[config.mk]
export PLATFORM = asap7
export DESIGN_NAME = mips_ctrl_alu_unit
export DESIGN_NICKNAME = d
export VERILOG_FILES = /design/src/rtl/mips_ctrl_alu_unit.sv
export SDC_FILE = /design/constraint.sdc
export NUM_CORES = 1
export LEC_CHECK = 0
export BUFFER_PORTS_ARGS = -buffer_cell BUFx2_ASAP7_75t_R
export CAP_MARGIN = 20
export CORE_ASPECT_RATIO = 1.25
export CORE_MARGIN = 1.2
export CORE_UTILIZATION = 52
export CORNER = WC
export CTS_CLUSTER_SIZE = 25
export DETAILED_ROUTE_END_ITERATION = 8
export GPL_TIMING_DRIVEN = 0
export PLACE_DENSITY_LB_ADDON = 0.25
export SLEW_MARGIN = 20
export SYNTH_ARGS = -nofsm -noshare
export SYNTH_HDL_FRONTEND = slang
export SYNTH_SLANG_ARGS = --single-unit
[constraint.sdc]
# times in ps, capacitances in fF
create_clock -name clk -period 1590 [get_ports clk]
set_clock_uncertainty 10 [all_clocks]
set_input_delay 159 -clock clk [delete_from_list [all_inputs] [get_ports clk]]
set_output_delay 159 -clock clk [all_outputs]
set_load 3 [all_outputs]
[src/rtl/mips_ctrl_alu_unit.sv]
// rtl/mips_ctrl_alu_unit.sv - ID/EX main decoder, ALU control and 32-bit ALU with one registered output stage
// Optional immediate ALU ops (addi/andi/ori) are enabled with macro IMM_ALU_OPS_EN.
module mips_ctrl_alu_unit #(
   parameter int DATA_W = 32
) (
   input  logic              clk,
   input  logic              reset,
   input  logic              in_valid,
   input  logic [31:0]       inst,
   input  logic [DATA_W-1:0] rs_data,
   input  logic [DATA_W-1:0] rt_data,
   output logic              out_valid,
   output logic              reg_dst,
   output logic              alu_src,
   output logic              mem_to_reg,
   output logic              reg_write,
   output logic              mem_read,
   output logic              mem_write,
   output logic              branch,
   output logic              jump,
   output logic [1:0]        alu_op,
   output logic [3:0]        alu_ctr,
   output logic [DATA_W-1:0] alu_res,
   output logic              zero,
   output logic [4:0]        write_reg,
   output logic [DATA_W-1:0] store_data
);

   logic [5:0]        w_opcode;
   logic [5:0]        w_funct;
   logic              w_reg_dst;
   logic              w_alu_src;
   logic              w_mem_to_reg;
   logic              w_reg_write;
   logic              w_mem_read;
   logic              w_mem_write;
   logic              w_branch;
   logic              w_jump;
   logic [1:0]        w_alu_op;
   logic [3:0]        w_imm_ctr;
   logic              w_zext;
   logic [3:0]        w_alu_ctr;
   logic [DATA_W-1:0] w_imm_ext;
   logic [DATA_W-1:0] w_opb;
   logic [DATA_W-1:0] w_res;
   logic              w_slt;
   logic [4:0]        w_write_reg;
   logic              w_unused;

   logic              r_out_valid;
   logic              r_reg_dst;
   logic              r_alu_src;
   logic              r_mem_to_reg;
   logic              r_reg_write;
   logic              r_mem_read;
   logic              r_mem_write;
   logic              r_branch;
   logic              r_jump;
   logic [1:0]        r_alu_op;
   logic [3:0]        r_alu_ctr;
   logic [DATA_W-1:0] r_alu_res;
   logic              r_zero;
   logic [4:0]        r_write_reg;
   logic [DATA_W-1:0] r_store_data;

   assign w_opcode = inst[31:26];
   assign w_funct  = inst[5:0];
   assign w_unused = &{inst[25:21], inst[10:6]};

   always_comb begin
      w_reg_dst    = 1'b0;
      w_alu_src    = 1'b0;
      w_mem_to_reg = 1'b0;
      w_reg_write  = 1'b0;
      w_mem_read   = 1'b0;
      w_mem_write  = 1'b0;
      w_branch     = 1'b0;
      w_jump       = 1'b0;
      w_alu_op     = 2'b00;
      w_imm_ctr    = 4'b0010;
      w_zext       = 1'b0;
      case (w_opcode)
         6'b000000: begin
            w_reg_dst   = 1'b1;
            w_reg_write = 1'b1;
            w_alu_op    = 2'b10;
         end
         6'b100011: begin
            w_alu_src    = 1'b1;
            w_mem_to_reg = 1'b1;
            w_reg_write  = 1'b1;
            w_mem_read   = 1'b1;
         end
         6'b101011: begin
            w_alu_src   = 1'b1;
            w_mem_write = 1'b1;
         end
         6'b000100: begin
            w_branch = 1'b1;
            w_alu_op = 2'b01;
         end
         6'b000010: w_jump = 1'b1;
`ifdef IMM_ALU_OPS_EN
         6'b001000: begin
            w_alu_src   = 1'b1;
            w_reg_write = 1'b1;
            w_alu_op    = 2'b11;
            w_imm_ctr   = 4'b0010;
         end
         6'b001100: begin
            w_alu_src   = 1'b1;
            w_reg_write = 1'b1;
            w_alu_op    = 2'b11;
            w_imm_ctr   = 4'b0000;
            w_zext      = 1'b1;
         end
         6'b001101: begin
            w_alu_src   = 1'b1;
            w_reg_write = 1'b1;
            w_alu_op    = 2'b11;
            w_imm_ctr   = 4'b0001;
            w_zext      = 1'b1;
         end
`endif
         default: ;
      endcase
   end

   always_comb begin
      w_alu_ctr = 4'b0010;
      case (w_alu_op)
         2'b00: w_alu_ctr = 4'b0010;
         2'b01: w_alu_ctr = 4'b0110;
         2'b10: begin
            case (w_funct)
               6'b100000: w_alu_ctr = 4'b0010;
               6'b100010: w_alu_ctr = 4'b0110;
               6'b100100: w_alu_ctr = 4'b0000;
               6'b100101: w_alu_ctr = 4'b0001;
               6'b101010: w_alu_ctr = 4'b0111;
               6'b100111: w_alu_ctr = 4'b1100;
               default:   w_alu_ctr = 4'b1111;
            endcase
         end
         default: w_alu_ctr = w_imm_ctr;
      endcase
   end

   // Logical immediates are zero-extended; everything else sign-extends.
   assign w_imm_ext = w_zext ? {{(DATA_W-16){1'b0}}, inst[15:0]}
                             : {{(DATA_W-16){inst[15]}}, inst[15:0]};
   assign w_opb     = w_alu_src ? w_imm_ext : rt_data;
   assign w_slt     = $signed(rs_data) < $signed(w_opb);

   always_comb begin
      w_res = '0;
      case (w_alu_ctr)
         4'b0000: w_res = rs_data & w_opb;
         4'b0001: w_res = rs_data | w_opb;
         4'b0010: w_res = rs_data + w_opb;
         4'b0110: w_res = rs_data - w_opb;
         4'b0111: w_res = {{(DATA_W-1){1'b0}}, w_slt};
         4'b1100: w_res = ~(rs_data | w_opb);
         default: w_res = '0;
      endcase
   end

   assign w_write_reg = w_reg_dst ? inst[15:11] : inst[20:16];

   // Bubbles clear control only; datapath outputs keep their last valid values.
   always_ff @(posedge clk or negedge reset) begin
      if (!reset) begin
         r_out_valid  <= 1'b0;
         r_reg_dst    <= 1'b0;
         r_alu_src    <= 1'b0;
         r_mem_to_reg <= 1'b0;
         r_reg_write  <= 1'b0;
         r_mem_read   <= 1'b0;
         r_mem_write  <= 1'b0;
         r_branch     <= 1'b0;
         r_jump       <= 1'b0;
         r_alu_op     <= 2'b00;
         r_alu_ctr    <= 4'b0000;
         r_alu_res    <= '0;
         r_zero       <= 1'b0;
         r_write_reg  <= 5'd0;
         r_store_data <= '0;
      end else if (in_valid) begin
         r_out_valid  <= 1'b1;
         r_reg_dst    <= w_reg_dst;
         r_alu_src    <= w_alu_src;
         r_mem_to_reg <= w_mem_to_reg;
         r_reg_write  <= w_reg_write;
         r_mem_read   <= w_mem_read;
         r_mem_write  <= w_mem_write;
         r_branch     <= w_branch;
         r_jump       <= w_jump;
         r_alu_op     <= w_alu_op;
         r_alu_ctr    <= w_alu_ctr;
         r_alu_res    <= w_res;
         r_zero       <= (w_res == '0);
         r_write_reg  <= w_write_reg;
         r_store_data <= rt_data;
      end else begin
         r_out_valid  <= 1'b0;
         r_reg_dst    <= 1'b0;
         r_alu_src    <= 1'b0;
         r_mem_to_reg <= 1'b0;
         r_reg_write  <= 1'b0;
         r_mem_read   <= 1'b0;
         r_mem_write  <= 1'b0;
         r_branch     <= 1'b0;
         r_jump       <= 1'b0;
         r_alu_op     <= 2'b00;
         r_alu_ctr    <= 4'b0000;
      end
   end

   assign out_valid  = r_out_valid;
   assign reg_dst    = r_reg_dst;
   assign alu_src    = r_alu_src;
   assign mem_to_reg = r_mem_to_reg;
   assign reg_write  = r_reg_write;
   assign mem_read   = r_mem_read;
   assign mem_write  = r_mem_write;
   assign branch     = r_branch;
   assign jump       = r_jump;
   assign alu_op     = r_alu_op;
   assign alu_ctr    = r_alu_ctr;
   assign alu_res    = r_alu_res;
   assign zero       = r_zero;
   assign write_reg  = r_write_reg;
   assign store_data = r_store_data;

endmodule

==> flow_metrics.py, run 1 <==
metrics = {
    "worst_setup_path": {
        "worstPathMaxFanout": 10,
        "crit_type": "input pin to flop",
        "cp.required_ps": 1655,
        "cp-start-kind": "input pin",
        "crit_arrival_ps": 1561,
        "crit_path_end_kind": "flop",
    },
    "floorplanning": {
        "fp.coreArea_sq_um": 307,
        "die-area_sq_um": 404,
        "floorplan.initialDensity_pct": 53.1,
        "fp.dieW_microns": 18.2,
        "io_pins": 184,
        "rows": 72,
        "die_h_microns": 22.2,
    },
    "yosys": {
        "avgSynthCellArea_sq_um": 0.112,
        "synth_flop_cell": "DFFASRHQNx1",
        "yosysTopAreaCell": "DFFASRHQNx1",
        "synth-seq-cells": 82,
        "synth.most_common_cell": "INVx1",
        "ys_top_cells_by_area": "DFFASRHQNx1, AO21x1, AND2x2",
        "ys_seq_area_share_pct": 19.1,
        "synth_async_sr_flop_share_pct": 100,
        "yosys-top-cells-count": "INVx1, AO21x1, AND2x2",
        "synth_cell_types": 44,
        "synth.top_cell.area_share_pct": 19.1,
        "yosysWarningCount": 1,
        "netlist_instances": 1450,
        "netlist_area_sq_um": 163,
    },
    "layout": {
        "drive_gt1_share_pct": 38.8,
        "multi_input_area_sq_um": 117,
        "syn_to_final_growth_pct": 14.0,
        "stdcell_count": 1862,
        "antenna_cells": 0,
        "nFillCells": 1816,
        "fin_nets": 1815,
        "seq_area_sq_um": 31.1,
    },
    "clock_tree": {
        "clk_pin_slew_ps": 43,
        "cts_tree": "built",
        "cts_buffers": 9,
        "cts-root-buf": "BUFx4",
        "clk_latency_ps": 104,
        "postCtsSetupBuffers": 0,
        "cts-htree-levels": 3,
        "cts_resized": 0,
        "cts_hold_buf": 0,
        "clockBufferDepth": 2,
        "clock_sinks": 82,
    },
    "detailed_routing": {
        "drt-initial-drc-count": 343,
        "routedWlPerCell_microns": 2.72,
        "antenna_left": 0,
        "wl_microns": 5070,
        "routed-via-count": 15600,
        "firstDrtPassIters": 4,
        "drc": 0,
        "vias_per_cell": 8.39,
    },
    "grt": {
        "overflow": 0,
        "grt_pass1_wl_microns": 7450,
        "grt_max_degree": 39,
        "track_usage_pct": 14.8,
        "grt_pass1_vias": 13700,
    },
    "power": {
        "power_density_nw_per_um2": 980,
        "leakage_nw": 1910,
        "vdd_drop_max_uv": 655,
    },
    "job": {
        "cap_violations": 0,
    },
    "sta": {
        "final.min_clock_period_ps": 1497,
        "min_period_over_period_pct": 94.1,
        "worst_pin_slew_ps": 146,
        "setup_violations": 0,
        "slew_headroom_pct": 54.4,
        "fmax_ghz": 0.668,
        "rsz0062_at_grt": "no",
        "maxSlewViolCount": 0,
        "setup_slack_ps": 93.2,
        "hold_viol": 0,
    },
    "placement": {
        "port_buffers": 169,
        "dp_hpwl_microns": 4180,
        "dp_slack_ps": -8.01,
        "dp_cells": 1846,
        "gp_congestion": 0.679,
    },
    "worst_hold_path": {
        "hp-class": "input pin to asynchronous set/reset pin",
    },
    "outcome": {
        "status": "finished, final reports clean",
    },
}
==> placed cells by master, fill, tap and decap left out, drive strengths merged, types with 52 or more instances in the layout <==
| cell | Yosys | layout |
|---|---|---|
| OA211 | 52 | 52 |
| DFFASRHQN | 82 | 82 |
| BUF | 95 | 276 |
| TIEHI | 1 | 82 |
| AO21 | 150 | 150 |
| MAJ | 63 | 63 |
| NAND2 | 97 | 97 |
| OR3 | 74 | 74 |
| AND2 | 126 | 126 |
| OA21 | 70 | 70 |
| INV | 168 | 173 |
| AND3 | 109 | 109 |
==> worst max-delay path, stage by stage <==
cell	delay, ps
BUFx2	34
INVx2	29
AND5x1	103
BUFx2	82
BUFx2	72
BUFx2	77
AND2x2	48
AO22x1	50
AO31x2	49
AO21x1	29
AO21x1	35
AO211x2	49
AO21x1	41
AO21x1	45
MAJx2	42
MAJx2	37
FAx1	35
AND5x1	46
AO21x1	36
AOI21x1	29
AND3x1	42
AND5x1	62
AND5x1	62
AND5x1	64
AND5x1	65
AND5x1	63
AO32x1	37
BUFx3	26
==> power breakdown <==
part           internal (mW)  switching [mW]  leakage, nW
clock network         0.0123          0.0201         31.2
registers             0.0447         0.00180          199
logic                 0.0454          0.0557         1680
total                  0.102          0.0776         1910
==> per-layer routing <==
layer | vias to the layer above | track usage, % | routed length, microns
M7 | - | 0 | 0
M2 | 8423 | 30.1 | 1560
M3 | 1343 | 33.1 | 2640
M6 | 0 | 0 | 0
M5 | 0 | 4.97 | 273
M1 | 5650 | - | -
M4 | 209 | 3.15 | 592
==> final timing paths <==
| kind | startpoint | end | slack, ps | depth (start not counted) |
|---|---|---|---|---|
| max reg2reg | zero | zero | 1382 | 3 |
| min reg2reg | write_reg[0] | write_reg[0] | 72 | 1 |
| min | reset | alu_res[3] | 39 | 1 |
| min in group clk | in_valid | out_valid | 65 | 1 |
| max | inst[28] | zero | 93 | 28 |
| max in group asynchronous | reset | store_data[11] | 1439 | 2 |
==> cells by family after synthesis <==
family,synth area share (%)
DFF,19.1
AOI/OAI and AO/OA,33.0
buffers and inverters,9.06
xor gates and xnor gates,1.77
and+or+nand+nor,31.6
adders and majority gates,5.45
other,0.0269
==> area by class of cell <==
type / count / area share [%]
clock inverter: 6 / 0.479
multi-input combinational: 1104 / 63.0
inverter: 168 / 3.97
buffer: 95 / 3.98
sequential: 82 / 16.7
clock buffer: 10 / 0.605
tie: 82 / 1.93
tap: 144 / 2.26
timing repair buffer: 171 / 7.01
==> through the flow <==
| step | utilization [%] | hold slack [ps] | TNS (ps) | area [sq um] | total power, mW |
|---|---|---|---|---|---|
| final | 60.5 | 38.9 | 0 | 186 | 0.182 |
| after global routing | 60.5 | 31.1 | 0 | 186 | 0.188 |
| after CTS | 60.5 | 35.3 | 0 | 186 | 0.181 |
| after detailed placement | 59.9 | 73.1 | -8.01 | 184 | 0.149 |
| after global placement | 59.7 | 71.6 | -2.73 | 183 | 0.148 |
| after floorplan | - | 69.2 | 0 | 166 | 0.126 |
No activity file was read; power rests on OpenSTA's default activity.
==> run 2: changes to the inputs <==
--- a/config.mk
+++ b/config.mk
@@ -14,7 +14,7 @@
 export CTS_CLUSTER_SIZE = 25
 export DETAILED_ROUTE_END_ITERATION = 8
 export GPL_TIMING_DRIVEN = 0
-export PLACE_DENSITY_LB_ADDON = 0.25
+export PLACE_DENSITY = 0.75
 export SLEW_MARGIN = 20
 export SYNTH_ARGS = -nofsm -noshare
 export SYNTH_HDL_FRONTEND = slang
==> run 2 against run 1 <==
Effect of this change:
- first-iteration DRC count rose by 3.5%
- flip-flop and latch count did not move
- register-to-register slack got worse by 3 ps
- die area did not move
- sequential power barely moved
- worst setup slack got worse by 35 ps
- utilization fell by 0.062 points
- hold slack got worse by 2.3 ps
- clock power fell by 6.5%
- combinational power barely moved
- sequential share of layout area barely moved
- clock-buffer cell count did not move
- critical path type unchanged
- highest routed layer unchanged
==> flow_metrics.py, run 2 (same netlist as run 1, synthesis figures left out) <==
metrics = {
    "sta": {
        "slew_headroom_pct": 53.3,
        "setup_violations": 0,
        "hold_viol": 0,
        "worst_pin_slew_ps": 150,
        "hold_ws_ps": 36.6,
        "min_period_over_period_pct": 96.3,
        "fmax_ghz": 0.653,
        "maxSlewViolCount": 0,
        "final.min_clock_period_ps": 1531,
        "rsz0062_at_grt": "no",
    },
    "layout": {
        "stdcell_count": 1862,
        "layout_commonest_cell": "BUFx2",
        "drive_gt1_share_pct": 38.8,
        "final_cell_mix": "BUFx2, INVx1, AO21x1, AND2x2, AND3x1",
        "fin_nets": 1815,
        "fin_util_pct": 60.5,
        "syn_to_final_growth_pct": 13.9,
        "antenna_cells": 0,
    },
    "floorplanning": {
        "floorplan.initialDensity_pct": 53.1,
        "fp.dieW_microns": 18.2,
        "fp.coreArea_sq_um": 307,
        "die-area_sq_um": 404,
        "io_pins": 184,
        "rows": 72,
        "die_h_microns": 22.2,
    },
    "worst_setup_path": {
        "worstPathMaxFanout": 10,
        "r2r_end": "zero",
        "cp.required_ps": 1654,
        "cp_num_buf_inv": 6,
        "crit_path_end_kind": "flop",
        "crit_family": "simple AND/OR/NAND/NOR gates",
        "r2r_slack_ps": 1379,
        "crit_type": "input pin to flop",
        "cp_slowest_stage_delay_ps": 104,
        "timing.rr.start": "zero",
        "crit_slowest_cell": "AND5x1",
        "worstRegToRegCells": 3,
        "cp-start-kind": "input pin",
        "crit_top_cell": "AND5x1",
        "crit_arrival_ps": 1595,
    },
    "outcome": {
        "status": "finished, final reports clean",
    },
    "detailed_routing": {
        "routed-wl-m4_microns": 609,
        "antenna_left": 0,
        "drt-initial-drc-count": 355,
        "routed-via-count": 15700,
        "wl_m2_microns": 1560,
        "m3_length_microns": 2630,
        "drc": 0,
        "firstDrtPassIters": 4,
        "routedWlPerCell_microns": 2.76,
        "vias_per_cell": 8.43,
        "wl_microns": 5130,
    },
    "clock_tree": {
        "clk_pin_slew_ps": 47,
        "postCtsSetupBuffers": 0,
        "cts-htree-levels": 3,
        "cts_tree": "built",
        "cts_resized": 0,
        "clockBufferDepth": 2,
        "cts-root-buf": "BUFx4",
        "clk_latency_ps": 104,
        "cts_hold_buf": 0,
        "clock_sinks": 82,
        "cts_buffers": 9,
    },
    "grt": {
        "track_usage_pct": 15.0,
        "grt_pass1_vias": 13800,
        "grt_max_degree": 42,
        "overflow": 0,
        "grt_pass1_wl_microns": 7550,
    },
    "placement": {
        "gp_congestion": 0.681,
        "port_buffers": 169,
        "dp_hpwl_microns": 4210,
        "dp_cells": 1846,
    },
    "power": {
        "power_density_nw_per_um2": 970,
        "leakage_nw": 1900,
        "vdd_drop_max_uv": 703,
    },
    "worst_hold_path": {
        "hp-class": "input pin to asynchronous set/reset pin",
    },
    "job": {
        "cap_violations": 0,
    },
}
## run 2: changes by cell type in the layout (fill, tap and decap cells not counted)
cell / change
BUFx10: -1
BUFx2: +1
CKINVDCx5p33: -1
CKINVDCx6p67: +1
INVx3: +1
INVx5: +1
INVx6: -1
INVx8: -1
## run 2: worst max-delay path by stage
stage / to / slack (ps) / start / depth (start not counted)
2_1_floorplan: zero / 219 / inst[27] / 27
3_3_place_gp: zero / -32 / inst[28] / 28
3_5_place_dp: zero / -30 / inst[28] / 28
4_1_cts: zero / 79 / inst[28] / 28
5_1_grt: zero / 50 / inst[28] / 28
6_report: zero / 59 / inst[28] / 28
## run 2: final cells by class
class | instances | area (sq um)
fillers | 1899 | 121
inverters | 168 | 7.36
plain buffers | 95 | 7.39
repair buffers | 171 | 13.0
clock buffers | 10 | 0.991
tie cells | 82 | 3.59
multi-input cells | 1104 | 117
clock inverters | 6 | 0.831
well taps | 144 | 4.20
flip-flops and latches | 82 | 31.1
## run 2: metal layers
metal	part of all wire (%)	vias up	track usage (%)
M3	51	1333	32.8
M7	0	-	0
M1	-	5650	-
M2	30	8481	30.4
M4	12	232	3.51
M5	6.4	0	5.75
M6	0	0	0
## run 2: stage by stage
step	setup WS [ps]	TNS (ps)	instance area (sq um)	power (mW)
after CTS	78.9	0	185	0.179
after global routing	49.8	0	185	0.185
after floorplan	219	0	166	0.126
final	58.6	0	185	0.180
after global placement	-31.6	-31.6	183	0.148
after detailed placement	-29.9	-29.9	184	0.149
## run 2: report_power, final
part           switching [mW]  total [mW]  internal, mW
sequential            0.00184      0.0468        0.0447
clock                  0.0198      0.0303        0.0105
combinational          0.0557       0.103        0.0454
total                  0.0774       0.180         0.101
==> run 3: changes to the inputs <==
--- a/config.mk
+++ b/config.mk
@@ -14,7 +14,7 @@
 export CTS_CLUSTER_SIZE = 25
 export DETAILED_ROUTE_END_ITERATION = 8
 export GPL_TIMING_DRIVEN = 0
-export PLACE_DENSITY = 0.75
+export PLACE_DENSITY_LB_ADDON = 0.3
 export SLEW_MARGIN = 20
 export SYNTH_ARGS = -nofsm -noshare
 export SYNTH_HDL_FRONTEND = slang
==> run 3 against run 2 <==
Effect of this change:
- flip-flop and latch count unchanged
- wire length down 0.95%
- register-to-register slack about the same
- critical endpoint unchanged
- non-clock buffer count unchanged
- via count down 0.31%
- final area up 0.39%
- sequential share of layout area down 0.064 points
- utilization up 0.23 points
- die area unchanged
- combinational power about the same
- critical path type unchanged
- sequential power about the same
==> flow_metrics.py, run 3 (same netlist as run 1, synthesis figures left out) <==
metrics = {
    "outcome": {
        "status": "finished, final reports clean",
    },
    "clock_tree": {
        "clk_pin_slew_ps": 49,
        "cts-root-buf": "BUFx4",
        "clk_latency_ps": 107,
        "cts_tree": "built",
        "cts_hold_buf": 0,
        "cts_resized": 0,
        "clockBufferDepth": 2,
        "cts-htree-levels": 3,
        "cts_buffers": 9,
        "clock_sinks": 82,
        "postCtsSetupBuffers": 0,
    },
    "detailed_routing": {
        "drc": 0,
        "routed-wl-m4_microns": 627,
        "firstDrtPassIters": 4,
        "routedWlPerCell_microns": 2.73,
        "wl_m2_microns": 1490,
        "m3_length_microns": 2600,
        "antenna_left": 0,
        "routed-via-count": 15600,
        "vias_per_cell": 8.40,
        "drt-initial-drc-count": 391,
        "wl_microns": 5080,
    },
    "layout": {
        "final_cell_mix": "BUFx2, INVx1, AO21x1, AND2x2, AND3x1",
        "nFillCells": 1792,
        "fin_nets": 1815,
        "multi_input_area_sq_um": 117,
        "antenna_cells": 0,
        "finalInstanceArea_sq_um": 186,
        "syn_to_final_growth_pct": 14.3,
        "layout_commonest_cell": "BUFx2",
        "seq_area_sq_um": 31.1,
        "drive_gt1_share_pct": 38.8,
    },
    "grt": {
        "track_usage_pct": 14.8,
        "grt_pass1_wl_microns": 7450,
        "grt_max_degree": 42,
        "grt_pass1_vias": 13800,
        "overflow": 0,
    },
    "placement": {
        "dp_hpwl_microns": 4190,
        "port_buffers": 169,
        "placed_area_sq_um": 184,
        "dp_slack_ps": -35.2,
        "gp_congestion": 0.729,
    },
    "worst_setup_path": {
        "worstRegToRegCells": 3,
        "r2r_end": "zero",
        "crit_type": "input pin to flop",
        "timing.rr.start": "zero",
        "cp-start-kind": "input pin",
        "crit_arrival_ps": 1600,
        "r2r_slack_ps": 1379,
        "crit_path_end_kind": "flop",
        "worstPathMaxFanout": 10,
        "cp.required_ps": 1658,
    },
    "floorplanning": {
        "die-area_sq_um": 404,
        "fp.dieW_microns": 18.2,
        "die_h_microns": 22.2,
        "fp.coreArea_sq_um": 307,
        "floorplan.initialDensity_pct": 53.1,
        "io_pins": 184,
        "rows": 72,
    },
    "sta": {
        "fmax_ghz": 0.653,
        "setup_slack_ps": 58.9,
        "setup_violations": 0,
        "maxSlewViolCount": 0,
        "worst_pin_slew_ps": 144,
        "final.min_clock_period_ps": 1531,
        "slew_headroom_pct": 55.1,
        "min_period_over_period_pct": 96.3,
        "hold_viol": 0,
        "rsz0062_at_grt": "no",
    },
    "power": {
        "power_density_nw_per_um2": 976,
        "leakage_nw": 1900,
        "vdd_drop_max_uv": 708,
    },
    "job": {
        "cap_violations": 0,
    },
    "worst_hold_path": {
        "hp-class": "input pin to asynchronous set/reset pin",
    },
}
==> run 3: area by class of cell <==
class	count	share of cell area [%]
multi-input cells	1104	62.8
flip-flops and latches	82	16.7
repair buffers	171	6.99
plain buffers	95	3.97
inverters	168	3.96
well taps	144	2.26
tie cells	82	1.93
clock inverters	7	0.869
clock buffers	9	0.493
==> run 3: worst max-delay path by stage <==
stage,slack (ps),end,startpoint,cells after the start
2_1_floorplan,219,zero,inst[27],27
3_3_place_gp,-29,zero,inst[28],28
3_5_place_dp,-35,zero,inst[28],28
4_1_cts,78,zero,inst[28],28
5_1_grt,51,zero,inst[28],28
6_report,59,zero,inst[28],28
==> run 3: routing by layer <==
metal / share of wire [%] / vias up / GRT usage (%)
M7: 0.16 / - / 0.224
M6: 0.039 / 2 / 0
M5: 7.0 / 8 / 6.49
M4: 12 / 237 / 3.94
M3: 51 / 1403 / 31.7
M2: 29 / 8348 / 29.5
M1: - / 5650 / -
==> run 3: per-stage QoR <==
step	setup TNS (ps)	instances	hold slack, ps	total power, mW	util (%)
floorplan	0	1531	69.2	0.126	-
global placement	-28.9	1844	71.6	0.148	59.7
detailed placement	-35.2	1846	72.5	0.149	59.9
CTS	0	1862	32.9	0.181	60.7
global route	0	1862	26.4	0.187	60.7
finish	0	1862	32.5	0.182	60.7
==> run 3: worst max-delay path, stage by stage <==
cell,delay (ps)
BUFx2,34
INVx2,27
AND5x1,101
BUFx2,83
BUFx2,73
BUFx2,78
AND2x2,58
AO22x1,56
AO31x2,51
AO21x1,29
AO21x1,33
AO211x2,48
AO21x1,41
AO21x1,47
MAJx2,43
MAJx2,37
FAx1,45
AND5x1,53
AO21x1,36
AOI21x1,28
AND3x1,42
AND5x1,63
AND5x1,62
AND5x1,63
AND5x1,64
AND5x1,63
AO32x1,38
BUFx3,26
==> run 3: power breakdown <==
part           internal, mW  switching (mW)  total (mW)  leakage, nW
registers            0.0447         0.00185      0.0467          199
clock network        0.0108          0.0214      0.0322         29.1
logic                0.0453          0.0556       0.103         1680
